$ cat src/rtl/udp_02467_pkg.sv
// Shared definitions for the UDP_02467 sweeper: state encoding, golden maps
// and the golden E/F function (E = C' + AB, F = E & D).
package udp_02467_pkg;

    localparam int unsigned IDX_W   = 4;
    localparam int unsigned NUM_VEC = 16;
    localparam int unsigned ERR_W   = 5;
    localparam int unsigned CNT_W   = 4;

    localparam logic [NUM_VEC-1:0] E_GOLD = 16'hF333;
    localparam logic [NUM_VEC-1:0] F_GOLD = 16'hA222;

    typedef enum logic [1:0] {
        ST_IDLE   = 2'd0,
        ST_SETTLE = 2'd1,
        ST_SAMPLE = 2'd2,
        ST_DONE   = 2'd3
    } state_e;

    // Returns {e, f} for one input combination.
    function automatic logic [1:0] exp_ef(input logic a, input logic b,
                                          input logic c, input logic d);
        logic e;
        e = ~c | (a & b);
        return {e, e & d};
    endfunction

endpackage

$ cat src/rtl/udp_02467_golden.sv
// Combinational golden reference for UDP_02467.
// Ports: a_i..d_i  circuit inputs; exp_e_c/exp_f_c  expected E/F (combinational).
module udp_02467_golden
    import udp_02467_pkg::*;
(
    input  logic a_i,
    input  logic b_i,
    input  logic c_i,
    input  logic d_i,
    output logic exp_e_c,
    output logic exp_f_c
);

    logic [1:0] ef;

    assign ef      = exp_ef(a_i, b_i, c_i, d_i);
    assign exp_e_c = ef[1];
    assign exp_f_c = ef[0];

endmodule

$ cat src/rtl/udp_02467_sweeper.sv
// Stimulus-and-check sweeper for the UDP_02467 circuit: drives all 16
// {A,B,C,D} vectors, samples E/F after SETTLE_CYCLES, compares with golden.
// Ports: clock/reset_b; start (pulse), abort (level); e_in/f_in circuit
// responses; a/b/c/d_out stimulus; busy/done/pass status; err_count,
// e_map/f_map, first_fail_idx/first_fail_valid results. All outputs registered.
module udp_02467_sweeper
    import udp_02467_pkg::*;
#(
    parameter int unsigned SETTLE_CYCLES = 2
)
(
    input  logic               clock,
    input  logic               reset_b,
    input  logic               start,
    input  logic               abort,
    input  logic               e_in,
    input  logic               f_in,
    output logic               a_out,
    output logic               b_out,
    output logic               c_out,
    output logic               d_out,
    output logic               busy,
    output logic               done,
    output logic               pass,
    output logic [ERR_W-1:0]   err_count,
    output logic [NUM_VEC-1:0] e_map,
    output logic [NUM_VEC-1:0] f_map,
    output logic [IDX_W-1:0]   first_fail_idx,
    output logic               first_fail_valid
);

    localparam logic [CNT_W-1:0] SETTLE_LAST = CNT_W'(SETTLE_CYCLES - 1);
    localparam logic [IDX_W-1:0] IDX_LAST    = IDX_W'(NUM_VEC - 1);

    state_e               state_q, state_d;
    logic [IDX_W-1:0]     idx_q, idx_d;
    logic [CNT_W-1:0]     wait_q, wait_d;
    logic [IDX_W-1:0]     stim_q, stim_d;
    logic                 busy_q, busy_d;
    logic                 done_q, done_d;
    logic                 pass_q, pass_d;
    logic [ERR_W-1:0]     err_q, err_d;
    logic [NUM_VEC-1:0]   e_map_q, e_map_d;
    logic [NUM_VEC-1:0]   f_map_q, f_map_d;
    logic [IDX_W-1:0]     ffi_q, ffi_d;
    logic                 ffv_q, ffv_d;

    logic                 exp_e_c, exp_f_c;
    logic                 mismatch_c;

    // Golden response for the vector currently on the stimulus outputs.
    udp_02467_golden u_golden (
        .a_i     (idx_q[3]),
        .b_i     (idx_q[2]),
        .c_i     (idx_q[1]),
        .d_i     (idx_q[0]),
        .exp_e_c (exp_e_c),
        .exp_f_c (exp_f_c)
    );

    // Case-inequality so an X/Z response is reported as a mismatch.
    assign mismatch_c = (e_in !== exp_e_c) || (f_in !== exp_f_c);

    // Next-state, counters, results and registered-output values.
    always_comb begin
        state_d = state_q;
        idx_d   = idx_q;
        wait_d  = wait_q;
        pass_d  = pass_q;
        err_d   = err_q;
        e_map_d = e_map_q;
        f_map_d = f_map_q;
        ffi_d   = ffi_q;
        ffv_d   = ffv_q;

        unique case (state_q)
            ST_IDLE, ST_DONE: begin
                if (start) begin
                    e_map_d = '0;
                    f_map_d = '0;
                    err_d   = '0;
                    ffi_d   = '0;
                    ffv_d   = 1'b0;
                    pass_d  = 1'b0;
                    idx_d   = '0;
                    wait_d  = '0;
                    state_d = ST_SETTLE;
                end
            end
            ST_SETTLE: begin
                if (wait_q == SETTLE_LAST) begin
                    state_d = ST_SAMPLE;
                end else begin
                    wait_d = CNT_W'(wait_q + CNT_W'(1));
                end
            end
            ST_SAMPLE: begin
                e_map_d[idx_q] = e_in;
                f_map_d[idx_q] = f_in;
                if (mismatch_c) begin
                    err_d = ERR_W'(err_q + ERR_W'(1));
                    if (!ffv_q) begin
                        ffi_d = idx_q;
                        ffv_d = 1'b1;
                    end
                end
                if (idx_q == IDX_LAST) begin
                    state_d = ST_DONE;
                    pass_d  = (err_d == '0);
                end else begin
                    idx_d   = IDX_W'(idx_q + IDX_W'(1));
                    wait_d  = '0;
                    state_d = ST_SETTLE;
                end
            end
            default: state_d = ST_IDLE;
        endcase

        // Abort outranks start and every other transition; results are kept.
        if (abort) begin
            state_d = ST_IDLE;
            pass_d  = 1'b0;
        end

        busy_d = (state_d == ST_SETTLE) || (state_d == ST_SAMPLE);
        done_d = (state_d == ST_DONE);
        stim_d = busy_d ? idx_d : '0;
    end

    // State and result registers.
    always_ff @(posedge clock or negedge reset_b) begin
        if (!reset_b) begin
            state_q <= ST_IDLE;
            idx_q   <= '0;
            wait_q  <= '0;
            stim_q  <= '0;
            busy_q  <= 1'b0;
            done_q  <= 1'b0;
            pass_q  <= 1'b0;
            err_q   <= '0;
            e_map_q <= '0;
            f_map_q <= '0;
            ffi_q   <= '0;
            ffv_q   <= 1'b0;
        end else begin
            state_q <= state_d;
            idx_q   <= idx_d;
            wait_q  <= wait_d;
            stim_q  <= stim_d;
            busy_q  <= busy_d;
            done_q  <= done_d;
            pass_q  <= pass_d;
            err_q   <= err_d;
            e_map_q <= e_map_d;
            f_map_q <= f_map_d;
            ffi_q   <= ffi_d;
            ffv_q   <= ffv_d;
        end
    end

    assign a_out            = stim_q[3];
    assign b_out            = stim_q[2];
    assign c_out            = stim_q[1];
    assign d_out            = stim_q[0];
    assign busy             = busy_q;
    assign done             = done_q;
    assign pass             = pass_q;
    assign err_count        = err_q;
    assign e_map            = e_map_q;
    assign f_map            = f_map_q;
    assign first_fail_idx   = ffi_q;
    assign first_fail_valid = ffv_q;

endmodule

$ cat config.mk
export PLATFORM = asap7
export DESIGN_NAME = udp_02467_sweeper
export DESIGN_NICKNAME = d
export VERILOG_FILES = /design/src/rtl/udp_02467_pkg.sv /design/src/rtl/udp_02467_golden.sv /design/src/rtl/udp_02467_sweeper.sv
export SDC_FILE = /design/constraint.sdc
export NUM_CORES = 1
export LEC_CHECK = 0
export BUFFER_PORTS_ARGS = -buffer_cell BUFx2_ASAP7_75t_R
export CORE_MARGIN = 0.75
export CORE_UTILIZATION = 50
export CORNER = BC
export CTS_CLUSTER_DIAMETER = 30
export DETAILED_ROUTE_END_ITERATION = 8
export HOLD_SLACK_MARGIN = 6.0
export PLACE_DENSITY = 0.76
export SLEW_MARGIN = 25
export SYNTH_ARGS = -nofsm -noshare
export SYNTH_HDL_FRONTEND = slang
export SYNTH_SLANG_ARGS = --single-unit
$ cat constraint.sdc
# times in ps, capacitances in fF
create_clock -name clock -period 180 [get_ports clock]
set_input_delay 36 -clock clock [delete_from_list [all_inputs] [get_ports clock]]
set_output_delay 36 -clock clock [all_outputs]
set_load 0.5 [all_outputs]
==> metrics.md, run 1 <==
| Metric | Value |
|---|---|
| Status | complete, but fails checks |
| Failing checks | negative setup slack |
| Final net count | 462 |
| Placed cell area | 53.7 um2 |
| Crit Path Category | flip-flop to flip-flop |
| WL final | 895 um |
| Placed insts | 498 |
| Final Hold Fails | 0 |
| Crit path cell chain | BUFx3 -> BUFx3 -> INVx1 -> AND2x2 -> AO21x1 -> NAND2x1 -> AO32x1 |
| Crit start category | flip-flop |
| Leakage | 29.7 nW |
| CP most frequent cell | BUFx3 |
| Final Skew | 3.87 ps |
| Post-synth top cells | INVx1 (61), DFFASRHQNx1 (59), AND2x2 (27), AO21x1 (23), NAND2x1 (19) |
| Worst R2R Path Depth | 7 |
| Row count | 34 |
| DIE WIDTH | 10.9 um |
| Share of cells above drive strength 1 | 35.1% |
| Slowest-stage cell, CP | DFFASRHQNx1 |
| Synth Flop Type | DFFASRHQNx1 |
| Top delay family on crit path | flip-flops |
| Synth Area per Inst | 0.144 um2 |
| Ys async rst share | 100% |
| Worst slew pin tran | 63.6 ps |
| Total Routing Usage GR | 9.25% |
| Routability cong. | 0.558 |
| Worst R2R Setup Slack | -3 ps |
| Largest stage delay, worst path | 50 ps |
| Hold worst-path end | state_q[1]$_DFF_PN0_ |
| Clock Path Buffers | 2 |
| Initial Utilization | 51.1% |
| CP Max Fanout | 8 |
| Fillers | 479 |
| Grt ovf | 0 |
| Relative slew slack | 80.1% |
| Vias per cell | 6.40 |
| Post-synthesis cell count | 304 |
| Area contributors post-synth | DFFASRHQNx1 (51%), INVx1 (6.1%), OAI22x1 (6.0%) |
| WHS Path Cells | 3 |
| Largest net degree at the start of global routing | 28 |
| Number of remaining DRC errors | 0 |
| Final setup viols | 9 |
| Synthesized area | 43.8 um2 |
| Critical Path RT | 212 ps |
| Pwr Density | 17200 nW/um2 |
| Synth warn | 1 |
| CTS root buf | BUFx2 |
| Seq cells post-synth | 59 |
| Hold Path Class | primary input to flip-flop |
| Finished Layout Cells | 529 |
| Port Buffers | 54 |
| Worst R2R Start | idx_q[0]$_DFF_PN0_ |
| Area of the multi-input gates | 18.1 um2 |
| Crit. End Element | flip-flop |
| Part of the Yosys area used for sequential elements | 51.0% |
| Setup WS post-layout | -3.04 ps |
| Max Slew Vio Count | 0 |
| Buf/Inv on CP | 3 |
| WL/cell | 1.69 um |
| RSZ-0062 raised after global routing | yes |
| Post-route cell area | 57.3 um2 |
| Number of library cell types mapped by synthesis | 33 |
| # H-tree levels | 3 |
| Die height | 10.9 um |
| TritonRoute pass-1 iters | 4 |
| Fmax | 5.46 GHz |
| Period utilization | 102% |
| First-pass GRT wire length | 1430 um |
| Antenna viol nets, final | 0 |
| Total die area | 118 um2 |
| Via count | 3388 |
| Maximum VDD drop | 4660 uV |
| Number of global-route vias before repair | 3061 |
| Reg clk slew, reported paths | 25 ps |
| TritonCTS clock tree | done |
| CP arrival | 215 ps |
| Iter 0 DRT Violations | 74 |
| # diodes | 0 |
| CTS buffer count | 9 |
| Cell taking the most area after synthesis | DFFASRHQNx1 |
| Worst-Skew Late Latency | 46 ps |
| I/O pin count | 55 |
| Hold path start | abort |
| Area Growth Syn to Fin | 30.8% |
| Critical R2R Capture | f_map[1]$_DFFE_PN0P_ |
| Post-synth top area share | 51.0% |
| Core area | 85.8 um2 |
| DPL Wire Length | 687 um |
| Dpl ws | -3.23 ps |
| Tmin final | 183 ps |
| Clock Sink Count | 59 |
| Max_cap viols | 0 |
| Count leader, synth | INVx1 |
| FF+latch area | 22.4 um2 |
routing by layer:
| layer | up-vias | global-route usage (%) | routed length [um] |
|---|---|---|---|
| M1 | 1266 | - | - |
| M2 | 1841 | 19.9 | 294 |
| M3 | 236 | 19.7 | 475 |
| M4 | 45 | 2.48 | 95 |
| M5 | 0 | 2.92 | 31 |
| M6 | 0 | 0 | 0 |
| M7 | - | 0 | 0 |
area by class of cell:
type,instances,area share [%]
Tap cell,68,3.46
Timing Repair Buffer,95,13.8
Clock inverter,4,0.636
Tie cell,59,4.50
Clock buffer,12,2.26
Multi-Input combinational cell,170,31.6
Inverter,62,4.78
Sequential cell,59,39.0
cells by family (layout without fill, tap and decap cells):
kind of cell / after synthesis / after routing / synth area share, %
flops: 59 / 59 / 51.0
simple gates: 91 / 91 / 19.2
other cells: 1 / 59 / 0.0998
compound gates: 76 / 76 / 19.9
buf+inv: 74 / 173 / 8.75
xor+xnor: 2 / 2 / 0.765
fa+ha+maj: 1 / 1 / 0.299
placed cells by master (no fill, tap or decap), types with 7 or more instances in the layout:
cell type    synthesis  routed
BUFx6f               3       7
TIEHIx1              1      59
AO21x1              23      23
DFFASRHQNx1         59      59
NAND2x1             19      17
AO32x1              18      18
AND3x1              17      13
INVx1               61      60
BUFx2                8      66
AND2x2              27      24
BUFx3                1      30
OAI22x1             18      18
worst min-delay path: cells and delay by family:
kind                   cells  cell delay (ps)
buffers and inverters      2               23
AND/OR/NAND/NOR            1                8
flip-flops by register name, summed over array words and instances (netlist names):
signal	flops
first_fail_valid	1
busy	1
idx_q	4
first_fail_idx	4
pass	1
done	1
stim_q	4
wait_q	4
err_count	5
e_map	16
f_map	16
state_q	2
where the power goes:
part           internal [W]  leakage, nW  switching, W  total (W)
clock network      0.000182         1.28      0.000201   0.000383
logic              0.000134         22.6      0.000155   0.000289
registers          0.000301         5.92     0.0000124   0.000313
how the worst max path moves through the flow:
| stage | startpoint | to | slack, ps | cells after the start |
|---|---|---|---|---|
| 2_1_floorplan | idx_q[2]$_DFF_PN0_ | first_fail_idx[1]$_DFFE_PN0P_ | -14 | 6 |
| 3_3_place_gp | idx_q[0]$_DFF_PN0_ | first_fail_idx[0]$_DFFE_PN0P_ | -1 | 5 |
| 3_5_place_dp | idx_q[0]$_DFF_PN0_ | first_fail_idx[0]$_DFFE_PN0P_ | -3 | 5 |
| 4_1_cts | idx_q[0]$_DFF_PN0_ | first_fail_idx[1]$_DFFE_PN0P_ | -2 | 5 |
| 5_1_grt | idx_q[0]$_DFF_PN0_ | f_map[1]$_DFFE_PN0P_ | -8 | 7 |
| 6_report | idx_q[0]$_DFF_PN0_ | f_map[1]$_DFFE_PN0P_ | -3 | 7 |
metrics by stage:
step	setup TNS, ps	util, %	power [W]	hold slack (ps)
6_report	-13.5	66.9	0.000985	7.04
5_1_grt	-77.0	66.9	0.00102	7.26
4_1_cts	-7.05	65.3	0.000960	7.03
3_5_place_dp	-16.0	62.7	0.000575	38.9
3_3_place_gp	-3.56	62.7	0.000571	38.8
2_1_floorplan	-84.5	-	0.000516	19.1
timing repair:
action,CTS,global route
endpoints found under the setup margin,33,38
hold buffers,3,0
hold endpoints to repair,13,0
gates cloned,0,0
setup buffers,3,9
pin swaps,1,4
resized for setup,3,10
No activity file was read; power rests on OpenSTA's default activity.
==> inputs of run 2 (changes only) <==
--- a/config.mk
+++ b/config.mk
@@ -6,6 +6,7 @@
 export NUM_CORES = 1
 export LEC_CHECK = 0
 export BUFFER_PORTS_ARGS = -buffer_cell BUFx2_ASAP7_75t_R
+export CORE_ASPECT_RATIO = 1.5
 export CORE_MARGIN = 0.75
 export CORE_UTILIZATION = 50
 export CORNER = BC
==> run 2 against run 1 <==
The flow still finishes with violations (negative setup slack). Total power increased by 1.5%. Final cell count increased by 2.5%. Count of clock-buffer cells in the layout increased by 2. Core utilization increased by 0.81 points. Sequential share of layout area decreased by 0.73 points. Sequential power about the same. Non-clock buffer count decreased by 2. Setup slack got worse by 3.8 ps. First-iteration DRC count decreased by 6.8%. Clock power increased by 2%. Combinational power about the same. Wire length increased by 2.3%.
==> metrics.md, run 2 (same netlist as run 1, synthesis figures left out) <==
| Metric | Value |
|---|---|
| WHS Path Cells | 3 |
| Die height | 13.0 um |
| WHS | 10.2 ps |
| Relative slew slack | 73.4% |
| Failing checks | negative setup slack |
| Final Hold Fails | 0 |
| GR Util M2 | 18.2% |
| Number of global-route vias before repair | 3110 |
| RSZ-0062 raised after global routing | yes |
| Max Slew Vio Count | 0 |
| Top Usage Layer GRT | M3 |
| M4 Use GR | 3.17% |
| Slowest-stage cell, CP | DFFASRHQNx1 |
| Sw Pwr | 0.000339 W |
| # H-tree levels | 3 |
| Worst R2R Start | idx_q[0]$_DFF_PN0_ |
| DPL Wire Length | 695 um |
| Initial Utilization | 50.8% |
| WL/cell | 1.69 um |
| Share of power burned in registers | 31.7% |
| Total die area | 119 um2 |
| Grt ovf | 0 |
| Final net count | 460 |
| Via count | 3356 |
| Antenna viol nets, final | 0 |
| Largest stage delay, worst path | 52 ps |
| Crit path cell chain | XOR2x1 -> OA211x2 -> OR3x1 -> NOR2x1 -> AO21x2 |
| # diodes | 0 |
| Hold path start | abort |
| Int Pwr | 0.000661 W |
| Crit. End Element | flip-flop |
| Row count | 42 |
| Placed insts | 514 |
| TritonRoute pass-1 iters | 2 |
| Worst R2R Setup Slack | -7 ps |
| Crit start category | flip-flop |
| Area of the multi-input gates | 18.7 um2 |
| Maximum VDD drop | 4810 uV |
| Pwr Density | 17100 nW/um2 |
| First-pass GRT wire length | 1440 um |
| Final setup viols | 8 |
| Final Skew | 2.62 ps |
| Sw Share | 33.9% |
| Hold Path Class | primary input to flip-flop |
| Max_cap viols | 0 |
| Reg clk slew, reported paths | 14 ps |
| I/O pin count | 55 |
| Buf/Inv on CP | 0 |
| Worst slew pin tran | 85.2 ps |
| Clock Path Buffers | 2 |
| Critical R2R Capture | first_fail_idx[1]$_DFFE_PN0P_ |
| Clock Sink Count | 59 |
| Final Util | 67.7% |
| FF+latch area | 22.4 um2 |
| Clk pwr share | 39.1% |
| Grt M3 use | 22.1% |
| Total Routing Usage GR | 9.72% |
| Status | complete, but fails checks |
| Fmax | 5.35 GHz |
| Core area | 86.3 um2 |
| Worst R2R Path Depth | 5 |
| Number of remaining DRC errors | 0 |
| Largest net degree at the start of global routing | 25 |
| Iter 0 DRT Violations | 69 |
| Finished Layout Cells | 542 |
| Most frequent cells in the layout | INVx1 (60), DFFASRHQNx1 (59), TIEHIx1 (59) |
| Share of cells above drive strength 1 | 35.4% |
| Part of the power in combinational logic | 29.2% |
| Area Growth Syn to Fin | 33.3% |
| TritonCTS clock tree | done |
| Crit Path Category | flip-flop to flip-flop |
| Setup WS post-layout | -6.82 ps |
| Worst-Skew Late Latency | 45 ps |
| Leakage | 30.8 nW |
| Period utilization | 104% |
| Port Buffers | 54 |
| Top delay family on crit path | compound AO/OA/AOI/OAI gates |
| Most common cell after layout, fill and taps aside | INVx1 |
| Vias per cell | 6.19 |
| Routability cong. | 0.570 |
| CTS root buf | BUFx4 |
| Hold worst-path end | state_q[1]$_DFF_PN0_ |
| Critical Path RT | 212 ps |
| CTS buffer count | 9 |
| Fillers | 477 |
| WL final | 916 um |
| Tmin final | 187 ps |
| CP arrival | 219 ps |
| CP Max Fanout | 6 |
| DIE WIDTH | 9.14 um |
## run 2: cell types whose count changed in the layout (fill, tap and decap cells not counted), sizes merged
cell | previous run | this run
INV | 66 | 63
## run 2: area by class of cell
class                      instances  share of cell area, %
tap                               84                   4.19
timing repair buffer              93                   13.4
inverter                          62                   4.69
multi-input combinational        170                   32.1
tie                               59                   4.42
clock inverter                     1                  0.125
clock buffer                      14                   2.82
sequential                        59                   38.3
## run 2: layer usage
layer	wire, um	vias up
M1	-	1260
M2	285	1867
M3	528	184
M4	66	45
M5	35	0
M6	0	0
M7	0	-
## run 2: per-stage QoR
stage	instance area, um2	setup slack (ps)	power (W)	setup TNS, ps
floorplan	46.4	-14.0	0.000516	-84.5
global placement	54.1	-3.43	0.000572	-41.1
detailed placement	54.1	-5.54	0.000576	-104
CTS	56.5	-5.11	0.000972	-15.5
global route	58.4	-10.4	0.00103	-79.0
finish	58.4	-6.82	0.00100	-36.4
## run 2: worst max path at each step
stage               cells after the start  slack [ps]               start                       endpoint
floorplan                               6         -14  idx_q[2]$_DFF_PN0_  first_fail_idx[1]$_DFFE_PN0P_
global placement                        5          -3  idx_q[0]$_DFF_PN0_  first_fail_idx[0]$_DFFE_PN0P_
detailed placement                      5          -6  idx_q[0]$_DFF_PN0_  first_fail_idx[0]$_DFFE_PN0P_
CTS                                     5          -5  idx_q[0]$_DFF_PN0_  first_fail_idx[1]$_DFFE_PN0P_
global route                            5         -10  idx_q[0]$_DFF_PN0_  first_fail_idx[1]$_DFFE_PN0P_
finish                                  5          -7  idx_q[0]$_DFF_PN0_  first_fail_idx[1]$_DFFE_PN0P_
## run 2: power by group through the flow
stage | logic (W) | clock network [W] | registers [W]
floorplan | 0.000188 | 0 | 0.000328
global placement | 0.000249 | 0 | 0.000323
detailed placement | 0.000252 | 0 | 0.000323
CTS | 0.000260 | 0.000395 | 0.000316
global route | 0.000304 | 0.000411 | 0.000317
finish | 0.000292 | 0.000391 | 0.000316
## run 2: repair_timing
action                                  in CTS  in global routing
hold buffers                                 2                  0
hold endpoints to repair                    23                  0
resized for setup                            5                 21
gates cloned                                 0                  1
setup buffers                                4                  6
endpoints found under the setup margin      37                 34
pin swaps                                    2                 14
## run 2: worst min-delay path: stages
cell	delay [ps]
BUFx2	10
BUFx2	14
NOR2x1	8
==> inputs of run 3 (changes only) <==
--- a/config.mk
+++ b/config.mk
@@ -8,12 +8,12 @@
 export BUFFER_PORTS_ARGS = -buffer_cell BUFx2_ASAP7_75t_R
 export CORE_ASPECT_RATIO = 1.5
 export CORE_MARGIN = 0.75
-export CORE_UTILIZATION = 50
+export CORE_UTILIZATION = 51
 export CORNER = BC
 export CTS_CLUSTER_DIAMETER = 30
 export DETAILED_ROUTE_END_ITERATION = 8
 export HOLD_SLACK_MARGIN = 6.0
-export PLACE_DENSITY = 0.76
+export PLACE_DENSITY = 0.77
 export SLEW_MARGIN = 25
 export SYNTH_ARGS = -nofsm -noshare
 export SYNTH_HDL_FRONTEND = slang
==> run 3 against run 2 <==
Largest cell class unchanged. The run still ends with negative setup slack unresolved. Highest routed layer unchanged. Maximum frequency rose by 2.7%. Sequential share of layout area up 0.67 points. Wire length is 4.1% lower. Critical path depth is the same. Setup slack better by 4.9 ps. Critical path type unchanged. First-iteration DRC count shrank 49%. Register-to-register slack better by 5 ps. Total power grew 3.1%. Non-clock buffer count down 2. Sequential power is essentially flat. Worst hold slack is essentially flat. Global-route usage grew 0.20 points.
==> metrics.md, run 3 (same netlist as run 1, synthesis figures left out) <==
| Metric | Value |
|---|---|
| TritonRoute pass-1 iters | 3 |
| Reg clk slew, reported paths | 14 ps |
| Crit. End Element | flip-flop |
| Int Pwr | 0.000699 W |
| Tmin final | 182 ps |
| Initial Utilization | 52.4% |
| Hold Path Class | primary input to flip-flop |
| Placed insts | 513 |
| Worst slew pin tran | 67.8 ps |
| Leakage | 29.5 nW |
| # diodes | 0 |
| Total die area | 117 um2 |
| DPL Wire Length | 681 um |
| WL final | 878 um |
| Final net count | 458 |
| # H-tree levels | 3 |
| Core area | 83.7 um2 |
| Crit Path Category | flip-flop to flip-flop |
| Via count | 3244 |
| Clock Sink Count | 59 |
| Final Skew | 2.59 ps |
| Total Routing Usage GR | 9.93% |
| Row count | 41 |
| M3 WL | 509 um |
| Period utilization | 101% |
| Crit start category | flip-flop |
| Vias per cell | 6.03 |
| Share of cells above drive strength 1 | 33.8% |
| Antenna viol nets, final | 0 |
| Max_cap viols | 0 |
| Die height | 12.9 um |
| Final Hold Fails | 0 |
| Max Slew Vio Count | 0 |
| Top delay family on crit path | simple AND/OR/NAND/NOR gates |
| Largest stage delay, worst path | 56 ps |
| Slowest-stage cell, CP | DFFASRHQNx1 |
| Fmax | 5.50 GHz |
| Maximum VDD drop | 5000 uV |
| Failing checks | negative setup slack |
| RSZ-0062 raised after global routing | yes |
| First-pass GRT wire length | 1410 um |
| Relative slew slack | 78.8% |
| Most frequent cells in the layout | INVx1 (61), DFFASRHQNx1 (59), TIEHIx1 (59) |
| Part of the power in combinational logic | 26.4% |
| CP Max Fanout | 6 |
| Final Power | 0.00103 W |
| I/O pin count | 55 |
| Status | complete, but fails checks |
| WL/cell | 1.63 um |
| Clock Path Buffers | 2 |
| Finished Layout Cells | 538 |
| Wl on M2 | 261 um |
| Final setup viols | 6 |
| Sw Pwr | 0.000332 W |
| Number of global-route vias before repair | 3065 |
| CP arrival | 214 ps |
| Routability cong. | 0.559 |
| Worst-Skew Late Latency | 45 ps |
| Port Buffers | 54 |
| Sw Share | 32.2% |
| CTS root buf | BUFx4 |
| Buf/Inv on CP | 0 |
| Iter 0 DRT Violations | 35 |
| Most common cell after layout, fill and taps aside | INVx1 |
| Grt ovf | 0 |
| Crit path cell chain | OR2x2 -> AND3x4 -> OR3x1 -> NOR2x1 -> AO21x2 |
| Share of power burned in registers | 30.6% |
| Top sig layer | M5 |
| Pwr Density | 18000 nW/um2 |
| Clk pwr share | 43.0% |
| CTS buffer count | 9 |
| Area Growth Syn to Fin | 31.0% |
| Critical Path RT | 212 ps |
| DIE WIDTH | 9.07 um |
| Largest net degree at the start of global routing | 40 |
| Number of remaining DRC errors | 0 |
| TritonCTS clock tree | done |
| DR WL M4 | 76 um |
| Setup WS post-layout | -1.94 ps |
==> run 3: final timing paths <==
check                                       from  slack [ps]  cells past startpoint                       endpoint
max reg2reg                   idx_q[2]$_DFF_PN0_          -2                      5  first_fail_idx[1]$_DFFE_PN0P_
max                           idx_q[2]$_DFF_PN0_          -2                      5  first_fail_idx[1]$_DFFE_PN0P_
max in group asynchronous                reset_b         144                      3           e_map[9]$_DFFE_PN0P_
min in group asynchronous                reset_b          16                      3            stim_q[2]$_DFF_PN0_
min                                        abort          10                      3           state_q[1]$_DFF_PN0_
min reg2reg                e_map[14]$_DFFE_PN0P_          39                      1          e_map[14]$_DFFE_PN0P_
==> run 3: power groups by stage <==
stage | sequential, W | clock, W | combinational (W)
final | 0.000315 | 0.000444 | 0.000273
after global routing | 0.000316 | 0.000464 | 0.000283
after CTS | 0.000315 | 0.000444 | 0.000264
after detailed placement | 0.000323 | 0 | 0.000255
after global placement | 0.000323 | 0 | 0.000252
after floorplan | 0.000328 | 0 | 0.000188
==> run 3: layout make-up <==
class	instances	area [um2]
Multi-Input combinational cell	170	17.9
Sequential cell	59	22.4
Inverter	62	2.73
Clock buffer	15	1.98
Tap cell	82	2.39
Tie cell	59	2.58
Fill cell	472	26.3
Timing Repair Buffer	91	7.44
==> run 3: through the flow <==
step | util (%) | setup slack [ps] | cell area [um2] | TNS, ps | hold slack (ps)
finish | 68.6 | -1.94 | 57.4 | -6.06 | 10.1
global route | 68.6 | -6.20 | 57.4 | -102 | 7.93
CTS | 67.9 | -0.943 | 56.8 | -3.24 | 9.40
detailed placement | 64.7 | -8.61 | 54.2 | -192 | 38.6
global placement | 64.7 | -5.97 | 54.2 | -124 | 38.6
floorplan | - | -14.0 | 46.4 | -84.5 | 19.1
==> run 3: what timing repair did <==
| action | in CTS | in global routing |
|---|---|---|
| setup endpoints to repair | 33 | 38 |
| hold buffers | 2 | 0 |
| gates resized for setup | 2 | 5 |
| setup buffers | 5 | 3 |
| endpoints found under the hold margin | 8 | 0 |
| pin swaps | 0 | 3 |
==> run 3: worst register-to-register path, delay by kind of cell (launching register included) <==
family          cells  stage delay [ps]
compound gates      1               18
flops               1               56
simple gates        4               95
==> run 3: per-layer routing <==
metal | global-route usage [%] | vias up
M3 | 23.2 | 167
M4 | 2.52 | 42
M2 | 18.5 | 1778
M5 | 3.84 | 0
M1 | - | 1257
M7 | 0 | -
M6 | 0 | 0
